--- src/rtl/fetch_pkg.sv ---
// rtl/fetch_pkg.sv - shared constants and helpers for the instruction fetch front-end
//
// Purpose: default instruction width, fetch-address alignment, and the width
// rule for the occupancy counters used by fetch_unit and fetch_fifo.
// Ports: none (package).

package fetch_pkg;

    // Default instruction word width.
    localparam int INSTR_WIDTH_DEF = 32;

    // Fetches are word aligned: the two LSBs of every fetch address are zero.
    localparam int ALIGN_BITS = 2;

    // Width of a counter that must represent 0..depth inclusive.
    function automatic int ctr_width(input int depth);
        return $clog2(depth + 1);
    endfunction

endpackage

--- src/rtl/fetch_fifo.sv ---
// rtl/fetch_fifo.sv - synchronous circular FIFO with flush, used for pc tags and instructions
//
// Purpose: DEPTH-entry first-in first-out store. Head data is shown
// combinationally on pop_data; a pop advances the read pointer.
// Ports:
//   clk        in   rising-edge clock
//   rst        in   synchronous active-high reset (empties the FIFO)
//   flush      in   empty the FIFO; overrides push and pop in the same cycle
//   push       in   write push_data at the tail (ignored while full)
//   push_data  in   WIDTH-bit entry to write
//   pop        in   remove the head entry (ignored while empty)
//   pop_data   out  WIDTH-bit head entry; undefined while empty
//   count      out  number of stored entries, 0..DEPTH
//   full       out  count == DEPTH
//   empty      out  count == 0

module fetch_fifo
    import fetch_pkg::*;
#(
    parameter int WIDTH = 8,
    parameter int DEPTH = 4,
    localparam int CW   = ctr_width(DEPTH),
    localparam int AW   = $clog2(DEPTH)
) (
    input  logic             clk,
    input  logic             rst,
    input  logic             flush,
    input  logic             push,
    input  logic [WIDTH-1:0] push_data,
    input  logic             pop,
    output logic [WIDTH-1:0] pop_data,
    output logic [CW-1:0]    count,
    output logic             full,
    output logic             empty
);

    logic [WIDTH-1:0] mem [DEPTH];
    logic [AW-1:0]    rd_ptr;
    logic [AW-1:0]    wr_ptr;
    logic [CW-1:0]    cnt;
    logic             do_push;
    logic             do_pop;

    assign full    = (cnt == CW'(DEPTH));
    assign empty   = (cnt == '0);
    assign count   = cnt;
    assign do_push = push && !full && !flush;
    assign do_pop  = pop && !empty && !flush;

    // DEPTH is a power of two, so the pointers wrap naturally.
    always_ff @(posedge clk) begin
        if (rst || flush) begin
            rd_ptr <= '0;
            wr_ptr <= '0;
            cnt    <= '0;
        end else begin
            if (do_push) begin
                wr_ptr <= wr_ptr + AW'(1);
            end
            if (do_pop) begin
                rd_ptr <= rd_ptr + AW'(1);
            end
            cnt <= cnt + CW'(do_push) - CW'(do_pop);
        end
    end

    // Storage has no reset; only entries below cnt are ever read as valid.
    always_ff @(posedge clk) begin
        if (do_push) begin
            mem[wr_ptr] <= push_data;
        end
    end

    assign pop_data = mem[rd_ptr];

endmodule

--- src/rtl/fetch_unit.sv ---
// rtl/fetch_unit.sv - decoupled instruction fetch front-end with prefetch queue and redirect flush
//
// Purpose: issues word fetches on a valid/ready request channel, accepts
// in-order responses of arbitrary latency, and buffers {pc, instr} pairs in a
// prefetch queue. A redirect flushes the queue, retargets the fetch pc, and
// arranges for every response still in flight to be discarded.
// Ports:
//   sysclk          in   clock, rising edge
//   rst             in   synchronous active-high reset
//   imem_req_valid  out  fetch request valid
//   imem_req_ready  in   memory accepts the request
//   imem_req_addr   out  word-aligned fetch byte address
//   imem_rsp_valid  in   response word valid (request order)
//   imem_rsp_data   in   response instruction word
//   instr_valid     out  queue head valid
//   instr_ready     in   decode consumes the head
//   instr_data      out  head instruction word
//   instr_pc        out  head instruction address
//   redirect_valid  in   branch/jump taken: flush and refetch
//   redirect_pc     in   new fetch address (two LSBs ignored)

module fetch_unit
    import fetch_pkg::*;
#(
    parameter int                  PC_WIDTH    = 16,
    parameter int                  INSTR_WIDTH = INSTR_WIDTH_DEF,
    parameter int                  DEPTH       = 4,
    parameter logic [PC_WIDTH-1:0] RESET_PC    = '0
) (
    input  logic                   sysclk,
    input  logic                   rst,
    output logic                   imem_req_valid,
    input  logic                   imem_req_ready,
    output logic [PC_WIDTH-1:0]    imem_req_addr,
    input  logic                   imem_rsp_valid,
    input  logic [INSTR_WIDTH-1:0] imem_rsp_data,
    output logic                   instr_valid,
    input  logic                   instr_ready,
    output logic [INSTR_WIDTH-1:0] instr_data,
    output logic [PC_WIDTH-1:0]    instr_pc,
    input  logic                   redirect_valid,
    input  logic [PC_WIDTH-1:0]    redirect_pc
);

    localparam int CW = ctr_width(DEPTH);
    localparam int EW = PC_WIDTH + INSTR_WIDTH;

    logic [PC_WIDTH-1:0] fetch_pc;
    logic [CW-1:0]       drop_cnt;
    logic [CW-1:0]       in_flight;
    logic [CW-1:0]       count;
    logic [CW:0]         credit_used;

    logic                req_fire;
    logic                rsp_take;
    logic                q_push;
    logic                q_pop;

    logic [PC_WIDTH-1:0] tag_head;
    logic                tag_full;
    logic                tag_empty;

    logic [EW-1:0]       q_head;
    logic                q_full;
    logic                q_empty;

    logic                unused_bits;

    // Every outstanding request owns exactly one tag, so the tag queue's
    // occupancy is the in-flight count, doomed requests included.
    // Credit check: outstanding plus buffered never exceeds DEPTH, which is
    // what lets the instruction queue accept every response unconditionally.
    assign credit_used    = {1'b0, in_flight} + {1'b0, count};
    assign imem_req_valid = !rst && !redirect_valid && !tag_full
                            && (credit_used < (CW + 1)'(DEPTH));
    assign imem_req_addr  = fetch_pc;
    assign req_fire       = imem_req_valid && imem_req_ready;

    // A response always retires its tag, whether it is kept or discarded.
    assign rsp_take = imem_rsp_valid && !tag_empty;
    assign q_push   = rsp_take && (drop_cnt == '0) && !redirect_valid;
    assign q_pop    = instr_valid && instr_ready && !redirect_valid;

    assign instr_valid = !rst && !q_empty;
    assign {instr_pc, instr_data} = q_head;

    fetch_fifo #(
        .WIDTH (PC_WIDTH),
        .DEPTH (DEPTH)
    ) u_tag_fifo (
        .clk       (sysclk),
        .rst       (rst),
        .flush     (1'b0),
        .push      (req_fire),
        .push_data (fetch_pc),
        .pop       (rsp_take),
        .pop_data  (tag_head),
        .count     (in_flight),
        .full      (tag_full),
        .empty     (tag_empty)
    );

    fetch_fifo #(
        .WIDTH (EW),
        .DEPTH (DEPTH)
    ) u_instr_fifo (
        .clk       (sysclk),
        .rst       (rst),
        .flush     (redirect_valid),
        .push      (q_push),
        .push_data ({tag_head, imem_rsp_data}),
        .pop       (q_pop),
        .pop_data  (q_head),
        .count     (count),
        .full      (q_full),
        .empty     (q_empty)
    );

    // Fetch pc: reset, redirect (aligned), or advance one word per accepted
    // request. The addition wraps modulo 2^PC_WIDTH.
    always_ff @(posedge sysclk) begin
        if (rst) begin
            fetch_pc <= {RESET_PC[PC_WIDTH-1:ALIGN_BITS], {ALIGN_BITS{1'b0}}};
        end else if (redirect_valid) begin
            fetch_pc <= {redirect_pc[PC_WIDTH-1:ALIGN_BITS], {ALIGN_BITS{1'b0}}};
        end else if (req_fire) begin
            fetch_pc <= fetch_pc + PC_WIDTH'(4);
        end
    end

    // Discard counter: on redirect, everything still outstanding after this
    // cycle's response becomes stale. A back-to-back redirect reloads from the
    // same in-flight count, which already covers the earlier doomed requests.
    always_ff @(posedge sysclk) begin
        if (rst) begin
            drop_cnt <= '0;
        end else if (redirect_valid) begin
            drop_cnt <= in_flight - CW'(rsp_take);
        end else if (rsp_take && (drop_cnt != '0)) begin
            drop_cnt <= drop_cnt - CW'(1);
        end
    end

    // The queue can never be full on a push, and the alignment bits of the
    // redirect target are deliberately ignored.
    assign unused_bits = ^{q_full, redirect_pc[ALIGN_BITS-1:0]};

endmodule

--- config.mk ---
export PLATFORM = ihp-sg13g2
export DESIGN_NAME = fetch_unit
export DESIGN_NICKNAME = d
export VERILOG_FILES = /design/src/rtl/fetch_pkg.sv /design/src/rtl/fetch_fifo.sv /design/src/rtl/fetch_unit.sv
export SDC_FILE = /design/constraint.sdc
export NUM_CORES = 1
export LEC_CHECK = 0
export BUFFER_PORTS_ARGS = -buffer_cell sg13g2_buf_4
export CAP_MARGIN = 10
export CORE_UTILIZATION = 48
export CTS_CLUSTER_SIZE = 7
export DETAILED_ROUTE_END_ITERATION = 10
export PLACE_DENSITY_LB_ADDON = 0.1
export SYNTH_ARGS = -nofsm -noshare
export SYNTH_HDL_FRONTEND = slang
export SYNTH_SLANG_ARGS = --single-unit
--- constraint.sdc ---
create_clock -name sysclk -period 2.3 [get_ports sysclk]
set_clock_uncertainty 0.2 [all_clocks]
set_input_delay 0.23 -clock sysclk [delete_from_list [all_inputs] [get_ports sysclk]]
set_output_delay 0.23 -clock sysclk [all_outputs]
set_load 0.005 [all_outputs]
==> results of run 1 <==
==> synthesized netlist by cell type, drive strengths merged, types with 3 or more instances <==
cell	instances
a221oi	3
xor2	11
and2	9
nand4	8
o21ai	19
xnor2	6
mux4	60
nand3b	3
nand3	15
mux2	244
buf	79
nand2	10
a22oi	5
nand2b	5
a21oi	24
nor2	25
inv	10
dfrbpq	275
nor3	5
and3	4
==> registers in the layout (all words and copies together) (netlist names), named ones only <==
signal / count
u_instr_fifo.rd_ptr: 2
u_instr_fifo.wr_ptr: 2
u_tag_fifo.count: 3
drop_cnt: 3
u_instr_fifo.mem: 184
u_tag_fifo.wr_ptr: 2
u_instr_fifo.count: 3
u_tag_fifo.mem: 56
u_tag_fifo.rd_ptr: 2
imem_req_addr: 14
==> layer usage <==
layer	track usage, %	part of all wire, %	up-vias
Metal2	18.1	53	3297
Metal4	0	0.41	0
Metal1	-	-	4030
Metal3	12.9	47	36
Metal5	0	0	-
==> cell usage in the layout (no fill, tap or decap), types with 2 or more instances in the layout <==
master,instances
sg13g2_nand3b_1,3
sg13g2_nand4_1,8
sg13g2_mux2_1,244
sg13g2_or2_1,2
sg13g2_mux4_1,60
sg13g2_o21ai_1,19
sg13g2_nor2b_1,2
sg13g2_buf_8,11
sg13g2_buf_1,60
sg13g2_a21o_1,2
sg13g2_nand2b_1,5
sg13g2_buf_2,15
sg13g2_nand2_1,10
sg13g2_inv_1,10
sg13g2_buf_16,41
sg13g2_nor3_1,4
sg13g2_tiehi,275
sg13g2_xnor2_1,6
sg13g2_buf_4,120
sg13g2_nor2_1,25
sg13g2_a221oi_1,3
sg13g2_tielo,4
sg13g2_nand3_1,15
sg13g2_dlygate4sd3_1,51
sg13g2_dfrbpq_1,275
sg13g2_a22oi_1,5
sg13g2_and2_1,8
sg13g2_a21oi_1,23
sg13g2_xor2_1,11
sg13g2_and3_1,4
==> layout make-up <==
type                    instances  area share [%]
flip-flops and latches        275            46.2
repair buffers                248            11.0
tie cells                     279            6.95
clock buffers                  50            7.11
inverters                      10           0.187
multi-input cells             467            28.6
==> logic make-up (layout without fill, tap and decap cells) <==
logic type,Yosys count,after routing,synth area share [%]
other,2,279,0.0632
multiplexers,304,304,29.2
AO/OA/AOI/OAI,53,53,2.26
XOR/XNOR,17,17,1.07
flip-flops,275,275,58.7
AND/OR/NAND/NOR,93,93,3.71
buffers and inverters,89,308,4.97
==> tightest hold or removal path, cell delays in order <==
cell and delay [ns]:
sg13g2_buf_4 0.08, sg13g2_nand3_1 0.07, sg13g2_nand3_1 0.05, sg13g2_a21oi_1 0.06
==> where the power goes <==
group,switching [W],internal (W)
registers,0.000106,0.00686
clock network,0.00143,0.00287
logic,0.000318,0.000601
total,0.00185,0.0103
==> path summary, 6_finish.rpt <==
| path | startpoint | end |
|---|---|---|
| worst max-delay path | rst | imem_req_addr[8]$_SDFFE_PP0P_ |
| worst min-delay path | imem_rsp_valid | drop_cnt[2]$_SDFFE_PP0P_ |
| worst max register to register | u_tag_fifo.count[2]$_SDFF_PP0_ | u_instr_fifo.mem[3][13]$_DFFE_PP_ |
| worst min register to register | u_tag_fifo.mem[3][5]$_DFFE_PP_ | u_tag_fifo.mem[3][5]$_DFFE_PP_ |
==> stage by stage <==
stage	setup WS [ns]	instances	area [sq um]	util, %
2_1_floorplan	0.669	1110	25000	-
3_3_place_gp	0.288	1228	26200	55.8
3_5_place_dp	0.286	1228	26200	55.8
4_1_cts	0.213	1329	29100	61.9
5_1_grt	0.0833	1329	29100	61.9
6_report	0.209	1329	29100	61.9
==> run_summary.xml, run 1 <==
<?xml version="1.0" encoding="UTF-8"?>
<metrics>
  <group name="synth">
    <metric name="synth_top_flop_cell" unit="">sg13g2_dfrbpq_1</metric>
    <metric name="post_synth_num_cell_types" unit="">37</metric>
    <metric name="postSynthAreaPerCell" unit="sq um">27.6</metric>
    <metric name="post_synth_inst_count" unit="">833</metric>
    <metric name="mappedNetlistArea" unit="sq mm">0.0230</metric>
    <metric name="synth-seq-area-share" unit="%">58.7</metric>
    <metric name="postSynthRegisterBits" unit="">275</metric>
    <metric name="yosysTopAreaCellShare" unit="%">58.7</metric>
    <metric name="synth_largest_area_cell" unit="">sg13g2_dfrbpq_1</metric>
    <metric name="synth_warnings" unit="">1</metric>
    <metric name="yosys-top-cells-area" unit="">sg13g2_dfrbpq_1 (59%), sg13g2_mux2_1 (19%), sg13g2_mux4_1 (10%)</metric>
  </group>
  <group name="clock_tree">
    <metric name="h-tree-depth" unit="">3</metric>
    <metric name="clk_path_buf_depth" unit="">3</metric>
    <metric name="worst_setup_hold_path_clk_slew" unit="ns">0.02</metric>
    <metric name="post_cts_repair_resize_count" unit="">0</metric>
    <metric name="tritoncts.num_buffers" unit="">49</metric>
    <metric name="clock_sink_count" unit="">275</metric>
    <metric name="clkLatencyLatePin" unit="ns">0.31</metric>
    <metric name="postCtsSetupBuffers" unit="">0</metric>
    <metric name="hold_buffers" unit="">51</metric>
    <metric name="cell_chosen_for_the_clock_root" unit="">sg13g2_buf_8</metric>
    <metric name="tritoncts" unit="">done</metric>
  </group>
  <group name="worst_hold_path">
    <metric name="worst_hold_path.num_cells" unit="">4</metric>
    <metric name="hold_path_class" unit="">in -&gt; reg</metric>
  </group>
  <group name="critical_path">
    <metric name="critPathRequiredTime" unit="ns">2.29</metric>
    <metric name="critical_path.max_stage_delay" unit="ns">0.38</metric>
    <metric name="rrSetupSlack" unit="ns">0.32</metric>
    <metric name="worst-endpoint-arrival" unit="ns">2.08</metric>
    <metric name="cp-end-kind" unit="">flop</metric>
    <metric name="top_cell_by_count_worst_path" unit="">sg13g2_dlygate4sd3_1</metric>
    <metric name="timing.critical_path.max_delay_family" unit="">buffers and inverters</metric>
    <metric name="worst-r2r-cell-count" unit="">7</metric>
    <metric name="critical_path_peak_fanout" unit="">8</metric>
    <metric name="path_cells" unit="">dlygate4sd3_1 &gt; buf_4 &gt; or4_1 &gt; a221oi_1 &gt; buf_1 &gt; nand3_1 &gt; xnor2_1 &gt; a21oi_1 &gt; dlygate4sd3_1</metric>
    <metric name="cpMaxStageDelayCell" unit="">sg13g2_dlygate4sd3_1</metric>
    <metric name="timing.setup.critical_path_class" unit="">in -&gt; reg</metric>
    <metric name="number_of_buffers_and_inverters_on_the_critical_path" unit="">4</metric>
    <metric name="crit_cells" unit="">9</metric>
    <metric name="start_kind" unit="">input port</metric>
  </group>
  <group name="global_route">
    <metric name="grt_use_total" unit="%">7.62</metric>
    <metric name="vias_in_the_first_global_route" unit="">8309</metric>
    <metric name="globalRoute.totalOverflow" unit="">0</metric>
    <metric name="grt_max_degree" unit="">9</metric>
    <metric name="antenna_found_initial" unit="">0</metric>
    <metric name="grt_pass1_wl" unit="um">57900</metric>
  </group>
  <group name="pwr">
    <metric name="irDropWorstVdd" unit="mV">5.70</metric>
    <metric name="power.density" unit="mW/mm^2">418</metric>
    <metric name="cellLeakagePower" unit="nW">1360</metric>
    <metric name="post-layout-total-power" unit="W">0.0122</metric>
  </group>
  <group name="die">
    <metric name="design.portCount" unit="">120</metric>
    <metric name="design.die.area" unit="sq mm">0.0644</metric>
    <metric name="nWellTaps" unit="">0</metric>
    <metric name="placeableCoreArea" unit="sq mm">0.0471</metric>
    <metric name="chip_width" unit="um">254</metric>
    <metric name="height_of_the_die" unit="um">254</metric>
    <metric name="initial_utilization" unit="%">48.8</metric>
    <metric name="floorplan.rows" unit="">57</metric>
  </group>
  <group name="placed_design">
    <metric name="io_buffers" unit="">113</metric>
    <metric name="gpl.final_weighted_congestion" unit="">0.533</metric>
    <metric name="hpwl" unit="um">27100</metric>
  </group>
  <group name="timing">
    <metric name="finalHoldWorstSlack" unit="ns">0.0277</metric>
    <metric name="fin_tns_setup" unit="ns">0</metric>
    <metric name="worst_slew_slack_as_a_fraction_of_its_limit" unit="%">81.3</metric>
    <metric name="period_minus_slack" unit="ns">2.09</metric>
    <metric name="pins_over_their_fanout_limit" unit="">0</metric>
    <metric name="report.final.slew_viol_count" unit="">0</metric>
    <metric name="report.final.setup_viol" unit="">0</metric>
    <metric name="final-hold-violation-count" unit="">0</metric>
    <metric name="clock.fmax" unit="GHz">0.478</metric>
    <metric name="unrepaired_setup_endpoints_after_global_routing" unit="">no</metric>
    <metric name="timing.final.crit_share" unit="%">90.9</metric>
    <metric name="max_slew.worst_pin.slew" unit="ns">0.468</metric>
  </group>
  <group name="layout">
    <metric name="layout_cell_share_with_drive_strength_beyond_1" unit="%">14.4</metric>
    <metric name="fillers" unit="">2144</metric>
    <metric name="num_antenna_cells" unit="">0</metric>
    <metric name="area_of_combinational_cells_with_multiple_inputs" unit="sq mm">0.00833</metric>
    <metric name="final_net_count" unit="">1384</metric>
    <metric name="synthToLayoutAreaGrowth" unit="%">27.0</metric>
    <metric name="area.sequential" unit="sq mm">0.0135</metric>
  </group>
  <group name="drt">
    <metric name="avgViaCountPerCell" unit="">5.54</metric>
    <metric name="drt-total-wl" unit="um">36800</metric>
    <metric name="drt-metal2-wl" unit="um">19400</metric>
    <metric name="drc" unit="">0</metric>
    <metric name="wl_metal3" unit="um">17300</metric>
    <metric name="avgRoutedWirePerCell" unit="um">27.7</metric>
    <metric name="final_antenna_net_count" unit="">0</metric>
    <metric name="dr_total_vias" unit="">7363</metric>
    <metric name="initialDrtViolationCount" unit="">333</metric>
    <metric name="drt_first_pass_iters" unit="">4</metric>
    <metric name="metal4_length" unit="um">150</metric>
  </group>
  <group name="run">
    <metric name="timing.max_cap.violations" unit="">0</metric>
  </group>
  <group name="status">
    <metric name="status" unit="">complete, no violations</metric>
  </group>
</metrics>
No activity file was read; power rests on OpenSTA's default activity.
==> run 2, diff against run 1 <==
==> constraint.sdc (replaced) <==
create_clock -name sysclk -period 2.18 [get_ports sysclk]
set_clock_uncertainty 0.2 [all_clocks]
set_input_delay 0.218 -clock sysclk [delete_from_list [all_inputs] [get_ports sysclk]]
set_output_delay 0.218 -clock sysclk [all_outputs]
set_load 0.005 [all_outputs]
==> run_summary.xml, run 2 (same netlist as run 1, synthesis figures left out) <==
<?xml version="1.0" encoding="UTF-8"?>
<metrics>
  <group name="status">
    <metric name="status" unit="">complete, no violations</metric>
  </group>
  <group name="pwr">
    <metric name="cellLeakagePower" unit="nW">1350</metric>
    <metric name="power.density" unit="mW/mm^2">441</metric>
    <metric name="irDropWorstVdd" unit="mV">4.90</metric>
  </group>
  <group name="clock_tree">
    <metric name="post_cts_repair_resize_count" unit="">0</metric>
    <metric name="clock_sink_count" unit="">275</metric>
    <metric name="clkLatencyLatePin" unit="ns">0.30</metric>
    <metric name="h-tree-depth" unit="">3</metric>
    <metric name="tritoncts" unit="">done</metric>
    <metric name="postCtsSetupBuffers" unit="">0</metric>
    <metric name="tritoncts.num_buffers" unit="">49</metric>
    <metric name="cell_chosen_for_the_clock_root" unit="">sg13g2_buf_8</metric>
    <metric name="worst_setup_hold_path_clk_slew" unit="ns">0.03</metric>
    <metric name="clk_path_buf_depth" unit="">3</metric>
  </group>
  <group name="global_route">
    <metric name="grt_max_degree" unit="">9</metric>
    <metric name="globalRoute.totalOverflow" unit="">0</metric>
    <metric name="vias_in_the_first_global_route" unit="">8353</metric>
    <metric name="grt_use_total" unit="%">7.61</metric>
    <metric name="antenna_found_initial" unit="">0</metric>
    <metric name="grt_pass1_wl" unit="um">57900</metric>
  </group>
  <group name="drt">
    <metric name="avgViaCountPerCell" unit="">5.49</metric>
    <metric name="final_antenna_net_count" unit="">0</metric>
    <metric name="drc" unit="">0</metric>
    <metric name="initialDrtViolationCount" unit="">223</metric>
    <metric name="drt_first_pass_iters" unit="">4</metric>
    <metric name="dr_total_vias" unit="">7333</metric>
    <metric name="avgRoutedWirePerCell" unit="um">27.7</metric>
    <metric name="drt-total-wl" unit="um">37000</metric>
  </group>
  <group name="timing">
    <metric name="period_minus_slack" unit="ns">2.05</metric>
    <metric name="fin_tns_setup" unit="ns">0</metric>
    <metric name="pins_over_their_fanout_limit" unit="">0</metric>
    <metric name="max_slew.worst_pin.slew" unit="ns">0.418</metric>
    <metric name="report.final.setup_viol" unit="">0</metric>
    <metric name="report.final.slew_viol_count" unit="">0</metric>
    <metric name="unrepaired_setup_endpoints_after_global_routing" unit="">no</metric>
    <metric name="final-hold-violation-count" unit="">0</metric>
    <metric name="timing.final.crit_share" unit="%">94.1</metric>
    <metric name="clock.fmax" unit="GHz">0.487</metric>
    <metric name="worst_slew_slack_as_a_fraction_of_its_limit" unit="%">83.3</metric>
  </group>
  <group name="layout">
    <metric name="largest_register" unit="">u_instr_fifo.mem</metric>
    <metric name="num_antenna_cells" unit="">0</metric>
    <metric name="layout.cells.most_common_list" unit="">sg13g2_dfrbpq_1 (275), sg13g2_tiehi (275), sg13g2_mux2_1 (244), sg13g2_buf_4 (116), sg13g2_buf_1 (75)</metric>
    <metric name="layout_cell_share_with_drive_strength_beyond_1" unit="%">13.6</metric>
    <metric name="final_net_count" unit="">1390</metric>
    <metric name="synthToLayoutAreaGrowth" unit="%">26.9</metric>
    <metric name="stdcell_area" unit="sq mm">0.0291</metric>
    <metric name="number_of_flip_flops_in_the_largest_register" unit="">184</metric>
  </group>
  <group name="die">
    <metric name="chip_width" unit="um">254</metric>
    <metric name="design.die.area" unit="sq mm">0.0644</metric>
    <metric name="height_of_the_die" unit="um">254</metric>
    <metric name="design.portCount" unit="">120</metric>
    <metric name="floorplan.rows" unit="">57</metric>
    <metric name="initial_utilization" unit="%">48.8</metric>
    <metric name="nWellTaps" unit="">0</metric>
    <metric name="placeableCoreArea" unit="sq mm">0.0471</metric>
  </group>
  <group name="critical_path">
    <metric name="start_kind" unit="">input port</metric>
    <metric name="rrSetupSlack" unit="ns">0.26</metric>
    <metric name="cp-end-kind" unit="">flop</metric>
    <metric name="crit-reg2reg-launch" unit="">u_instr_fifo.count[0]$_SDFF_PP0_</metric>
    <metric name="critical_path_peak_fanout" unit="">7</metric>
    <metric name="timing.critical_path.from" unit="">redirect_valid</metric>
    <metric name="worst-endpoint-arrival" unit="ns">2.03</metric>
    <metric name="timing.setup.critical_path_class" unit="">in -&gt; reg</metric>
    <metric name="critPathRequiredTime" unit="ns">2.16</metric>
  </group>
  <group name="placed_design">
    <metric name="io_buffers" unit="">113</metric>
    <metric name="hpwl" unit="um">27100</metric>
    <metric name="placed_cell_area" unit="sq mm">0.0262</metric>
    <metric name="gpl.final_weighted_congestion" unit="">0.522</metric>
  </group>
  <group name="worst_hold_path">
    <metric name="hold_path_class" unit="">in -&gt; reg</metric>
    <metric name="min-delay-start" unit="">rst</metric>
  </group>
  <group name="run">
    <metric name="timing.max_cap.violations" unit="">0</metric>
  </group>
</metrics>
-- run 2: metal layers --
| metal | track usage (%) | routed length [um] | up-vias |
|---|---|---|---|
| Metal5 | 0 | 0 | - |
| Metal4 | 0 | 385 | 0 |
| Metal3 | 13.1 | 17500 | 55 |
| Metal2 | 17.7 | 19100 | 3232 |
| Metal1 | - | - | 4046 |
-- run 2: cell type report --
class / instances / area [sq um]
tie: 279 / 2020
sequential: 275 / 13500
fill: 2170 / 17900
clock buffer: 50 / 2070
inverter: 10 / 54.4
multi-input combinational: 467 / 8330
timing repair buffer: 254 / 3180
-- run 2: power breakdown --
group | switching (W) | internal [W]
Combinational | 0.000333 | 0.000635
Clock | 0.00150 | 0.00302
Sequential | 0.000106 | 0.00724
-- run 2: worst max-delay path, cell delays in order --
cell and delay (ns):
sg13g2_dlygate4sd3_1 0.38, sg13g2_buf_4 0.11, sg13g2_or4_1 0.20, sg13g2_a221oi_1 0.28
sg13g2_and2_2 0.27, sg13g2_nand3_1 0.20, sg13g2_buf_1 0.20, sg13g2_mux2_1 0.17
-- run 2: timing repair --
| action | 4_1_cts | 5_1_grt |
|---|---|---|
| hold buffers | 52 | 0 |
| endpoints found under the hold margin | 145 | 0 |
| endpoints found under the setup margin | 0 | 0 |
-- run 2: path summary, 6_finish.rpt --
kind	end	cells after the start
worst max-delay path	u_tag_fifo.mem[3][4]$_DFFE_PP_	8
worst min-delay path	imem_req_addr[3]$_SDFFE_PP0P_	4
worst max register to register	u_tag_fifo.mem[3][4]$_DFFE_PP_	6
worst min register to register	u_instr_fifo.mem[3][38]$_DFFE_PP_	1
-- run 2: through the flow --
stage                     std cells  setup slack, ns  hold slack [ns]  power, W  utilization (%)
after global placement         1233            0.218            0.108   0.00832             55.7
after floorplan                1110            0.561           0.0928   0.00788                -
after detailed placement       1233            0.217            0.110   0.00832             55.7
after CTS                      1335            0.147           0.0135    0.0129             61.9
after global routing           1335           0.0306           0.0168    0.0132             61.9
final                          1335            0.128           0.0410    0.0128             61.9
